<file path="src/rtl/arbiter_rr.sv">
// arbiter_rr: NUM_REQ-way arbiter, fixed-priority or round-robin, with hold-limit handoff
//   clock     rising-edge clock
//   reset     asynchronous active-high reset
//   req       request vector, bit i = requester i
//   rr_en     1 = round-robin from ptr, 0 = fixed priority (index 0 highest)
//   gnt       registered one-hot grant, zero when idle
//   gnt_id    index of current owner, 0 when idle
//   gnt_valid high whenever a grant bit is set
//   forced    one-cycle pulse marking a grant produced by a hold-limit handoff
module arbiter_rr #(
    parameter int NUM_REQ = 4,
    parameter int MAX_HOLD = 8,
    localparam int ID_W = (NUM_REQ > 1) ? $clog2(NUM_REQ) : 1
) (
    input  logic               clock,
    input  logic               reset,
    input  logic [NUM_REQ-1:0] req,
    input  logic               rr_en,
    output logic [NUM_REQ-1:0] gnt,
    output logic [ID_W-1:0]    gnt_id,
    output logic               gnt_valid,
    output logic               forced
);
    localparam int HC_W = (MAX_HOLD > 2) ? $clog2(MAX_HOLD) : 1;
    localparam logic [HC_W-1:0] HOLD_LAST = HC_W'((MAX_HOLD > 0) ? MAX_HOLD - 1 : 0);

    typedef enum logic [1:0] {IDLE = 2'b01, GRANT = 2'b10} state_t;

    state_t             state;
    logic [ID_W-1:0]    ptr;
    logic [HC_W-1:0]    hold_cnt;
    logic [NUM_REQ-1:0] others;
    logic [NUM_REQ-1:0] cand;
    logic [NUM_REQ-1:0] win_oh;
    logic [ID_W-1:0]    win;
    logic [ID_W-1:0]    win_next;
    logic               owner_req;
    logic               limit;

    // Highest-priority set bit of v: lowest index, or first index at/after p (wrapping) in rr mode.
    function automatic logic [ID_W-1:0] pick(input logic [NUM_REQ-1:0] v,
                                             input logic [ID_W-1:0] p,
                                             input logic rr);
        logic [ID_W-1:0] w;
        int j;
        w = '0;
        for (int k = NUM_REQ - 1; k >= 0; k--) begin
            j = rr ? int'(p) + k : k;
            if (j >= NUM_REQ) j = j - NUM_REQ;
            if (j < NUM_REQ && v[ID_W'(j)]) w = ID_W'(j);
        end
        return w;
    endfunction

    assign others    = req & ~gnt;
    assign owner_req = |(req & gnt);
    assign limit     = (MAX_HOLD != 0) && (|others) && (hold_cnt == HOLD_LAST);
    // A forced handoff masks the owner; on a drop or from idle req already excludes it.
    assign cand      = (owner_req && limit) ? others : req;
    assign win       = pick(cand, ptr, rr_en);
    assign win_oh    = NUM_REQ'(1) << win;
    assign win_next  = (win == ID_W'(NUM_REQ - 1)) ? '0 : win + 1'b1;

    always_ff @(posedge clock or posedge reset) begin
        if (reset) begin
            state     <= IDLE;
            gnt       <= '0;
            gnt_id    <= '0;
            gnt_valid <= 1'b0;
            forced    <= 1'b0;
            hold_cnt  <= '0;
            ptr       <= '0;
        end else begin
            forced <= 1'b0;
            case (state)
                IDLE, GRANT: begin
                    if (state == GRANT && owner_req && !limit) begin
                        // Count only contended cycles; an uncontended cycle restarts the window.
                        hold_cnt <= (|others) ? ((hold_cnt == '1) ? hold_cnt : hold_cnt + 1'b1) : '0;
                    end else if (|cand) begin
                        state     <= GRANT;
                        gnt       <= win_oh;
                        gnt_id    <= win;
                        gnt_valid <= 1'b1;
                        ptr       <= win_next;
                        hold_cnt  <= '0;
                        // Owner still requesting here means the limit forced the change.
                        forced    <= (state == GRANT) && owner_req;
                    end else begin
                        state     <= IDLE;
                        gnt       <= '0;
                        gnt_id    <= '0;
                        gnt_valid <= 1'b0;
                        hold_cnt  <= '0;
                    end
                end
                default: begin
                    state     <= IDLE;
                    gnt       <= '0;
                    gnt_id    <= '0;
                    gnt_valid <= 1'b0;
                    hold_cnt  <= '0;
                end
            endcase
        end
    end

    a_onehot: assert property (@(posedge clock) disable iff (reset) $onehot0(gnt));
    a_valid:  assert property (@(posedge clock) disable iff (reset) gnt_valid == (|gnt));
    a_id:     assert property (@(posedge clock) disable iff (reset)
                               gnt_valid ? gnt[gnt_id] : (gnt_id == '0));
endmodule

</file>
<file path="config.mk">
export PLATFORM = ihp-sg13g2
export DESIGN_NAME = arbiter_rr
export DESIGN_NICKNAME = d
export VERILOG_FILES = /design/src/rtl/arbiter_rr.sv
export SDC_FILE = /design/constraint.sdc
export NUM_CORES = 1
export LEC_CHECK = 0
export CORE_AREA = 20 20 83 86
export CTS_CLUSTER_DIAMETER = 120
export DETAILED_ROUTE_END_ITERATION = 10
export DIE_AREA = 0 0 103 106
export DONT_BUFFER_PORTS = 1
export GPL_ROUTABILITY_DRIVEN = 0
export SYNTH_ARGS = -nofsm -noshare
export SYNTH_HDL_FRONTEND = slang
export SYNTH_SLANG_ARGS = --single-unit
</file>
<file path="constraint.sdc">
create_clock -name clock -period 3.13 [get_ports clock]
set_clock_uncertainty 0.15 [all_clocks]
set_input_delay 0.1565 -clock clock [delete_from_list [all_inputs] [get_ports clock]]
set_output_delay 0.1565 -clock clock [all_outputs]
set_load 0.005 [all_outputs]
</file>
==> flow_summary.ini <==
[sta]
fanout_violations = 0
hold_violations = 0
max_freq_mhz = 538
setup_viol = 0
slew_headroom_pct = 82.0
worstMarginPinSlew_ps = 451
drv_slew = 0
post-route-min-period_ps = 1860
tns_ps = 0
hold_ws_ps = 94.3
rsz0062_at_grt = no
fin_crit_sh_pct = 59.4

[clock_tree]
post_cts_resized = 0
cts_setup_buffers = 0
cts_htree_levels = 1
clock_latency_ps = 180
cts_made_buffers = 3
clk_pin_slew_ps = 70
max-clock-path-buffers = 2
clock_sinks = 14
cts_tree = built
root_buffer = buf_2
cts_hold_buf = 0

[synth]
synth_xor_area_share_pct = 2.81
yosys-top-cells-count = dfrbpq_1 (14), nand2_1 (14), o21ai_1 (9)
synthMuxAreaShare_pct = 2.34
synth_comb_area_leader = simple AND/OR/NAND/NOR gates
ys_warn_count = 1
yosysUniqueCellTypes = 26
synth_area_leader_cell = dfrbpq_1
synthesis.area_sq_um = 1550
synth_simple_gate_area_share_pct = 26.0
syn_nets = 108
synth_ff_type = dfrbpq_1
yosys.area.top_type_share_pct = 44.3
ys_ff_latch = 14
synth_area_leaders = dfrbpq_1 (44%), nand2_1 (6.6%), o21ai_1 (5.3%)
avgSynthCellArea_sq_um = 15.3
synth_compound_area_share_pct = 20.7
yosysSeqAreaShare_pct = 44.3
synthCells = 101

[grt]
overflow = 0
first_global_vias = 698
antenna_found_initial = 0
grt_pass1_wl_um = 4200
grt_usage_pct = 3.63
grt_start_max_net_pins = 9

[cells_and_area]
final_util_pct = 41.6
fill_cells = 235
diodes = 0
multi_input_area_sq_um = 804
syn2layout_area_growth_pct = 1.29
seqCellArea_sq_um = 686
drive_above_1_share_pct = 9.62
final_nets = 113

[run]
drv_cap = 0

[hold_path]
min_path_type = primary input to flip-flop

[critical_path]
worst-path-max-fanout = 8
required_ps = 3050
worstSetupEndpointType = flip-flop
crit_type = flip-flop to flip-flop
start_kind = flip-flop
worstPathArrival_ps = 1770

[floorplanning]
die_area_sq_um = 10900
core_area_sq_um = 3770
fp.dieW_um = 103
rows = 16
io_pins = 15
taps = 0
dieHeight_um = 106
initial_core_util_pct = 41.1

[power]
vdd_drop_max_mv = 1.75
internal_power_uw = 418
power_density_nw_per_um2 = 364
pwr-share-comb_pct = 27.8
netSwitchingPower_uw = 153
pwr-share-seq_pct = 63.1
p_leak_nw = 143
clock_power_share_pct = 9.1
swShare_pct = 26.8

[detailed_routing]
wirelength_um = 2570
vias = 677
wire_per_inst_um = 24.7
viasPerCell = 6.51
post-route-drc-count = 0
drt_iter0_drc = 95
top_layer = Metal4
wl_metal4_um = 64
metal3WireLength_um = 1200
postRouteAntennaNets = 0
dr.pass1.iters = 4
drt-metal2-wl_um = 1300

[place]
port_buffers = 0
dp_hpwl_um = 2140

[status]
status = finished clean
## cell usage in the layout, fill, tap and decap left out
cell / n
nand2_1: 14
dfrbpq_1: 14
o21ai_1: 9
and2_1: 7
inv_1: 7
nor2_1: 7
a21oi_1: 5
a21o_1: 5
a22oi_1: 4
nand2b_2: 3
a21oi_2: 3
a221oi_1: 3
buf_2: 3
and3_1: 2
nand2b_1: 2
and4_1: 2
xor2_1: 2
nor4_1: 2
mux2_1: 2
buf_1: 2
nand4_1: 1
nor2b_1: 1
nand3_1: 1
or2_1: 1
xnor2_1: 1
or2_2: 1
## layer usage
| metal | GRT usage [%] | up-vias |
|---|---|---|
| Metal5 | 0 | - |
| Metal4 | 0 | 0 |
| Metal2 | 9.38 | 297 |
| Metal3 | 5.69 | 11 |
| Metal1 | - | 369 |
## layout make-up
type / instances / area share (%)
Multi-Input combinational cell: 78 / 51.2
Clock buffer: 3 / 1.73
Sequential cell: 14 / 43.7
Timing Repair Buffer: 2 / 0.925
Inverter: 7 / 2.43
## final timing paths
kind | from | to | slack (ps) | cells after the start
min in group asynchronous | reset | gnt[1]$_DFFE_PP0P_ | 100 | 1
max in group asynchronous | reset | gnt_id[1]$_DFFE_PP0P_ | 2440 | 2
setup / recovery | gnt[1]$_DFFE_PP0P_ | ptr[1]$_DFFE_PP0P_ | 1270 | 7
hold / removal | req[2] | forced$_DFF_PP0_ | 90 | 3
hold reg to reg | hold_cnt[2]$_DFF_PP0_ | hold_cnt[2]$_DFF_PP0_ | 150 | 2
setup reg to reg | gnt[1]$_DFFE_PP0P_ | ptr[1]$_DFFE_PP0P_ | 1270 | 7
## kinds of logic after synthesis
group,count (synthesis)
compound gates,29
xor+xnor,3
buf+inv,9
flops,14
mux,2
simple gates,44
## state kept, by name (all words and copies together), names as in the netlist
| register | flops |
|---|---|
| forced | 1 |
| hold_cnt | 3 |
| gnt_valid | 1 |
| state | 1 |
| ptr | 2 |
| gnt | 4 |
| gnt_id | 2 |
## per-stage QoR
step / std cells / total power, mW / area [sq um] / worst slack, ps
2_1_floorplan: 101 / 0.489 / 1550 / 1720
3_3_place_gp: 101 / 0.527 / 1540 / 1330
3_5_place_dp: 101 / 0.527 / 1540 / 1290
4_1_cts: 104 / 0.577 / 1570 / 1260
5_1_grt: 104 / 0.608 / 1570 / 1110
6_report: 104 / 0.571 / 1570 / 1270
## power by group through the flow
stage / Clock (mW) / Combinational (mW) / Sequential, mW
6_report: 0.0520 / 0.159 / 0.360
3_3_place_gp: 0 / 0.159 / 0.368
4_1_cts: 0.0548 / 0.160 / 0.363
3_5_place_dp: 0 / 0.160 / 0.367
5_1_grt: 0.0600 / 0.180 / 0.367
2_1_floorplan: 0 / 0.137 / 0.353
## worst max-delay path, cell delays in order, from the launching register on
cell	delay, ps
dfrbpq_1	270
nand2b_2	140
nand4_1	380
a21oi_2	170
a221oi_1	110
o21ai_1	250
xor2_1	170
mux2_1	110
(Power assumes the default switching activity.)
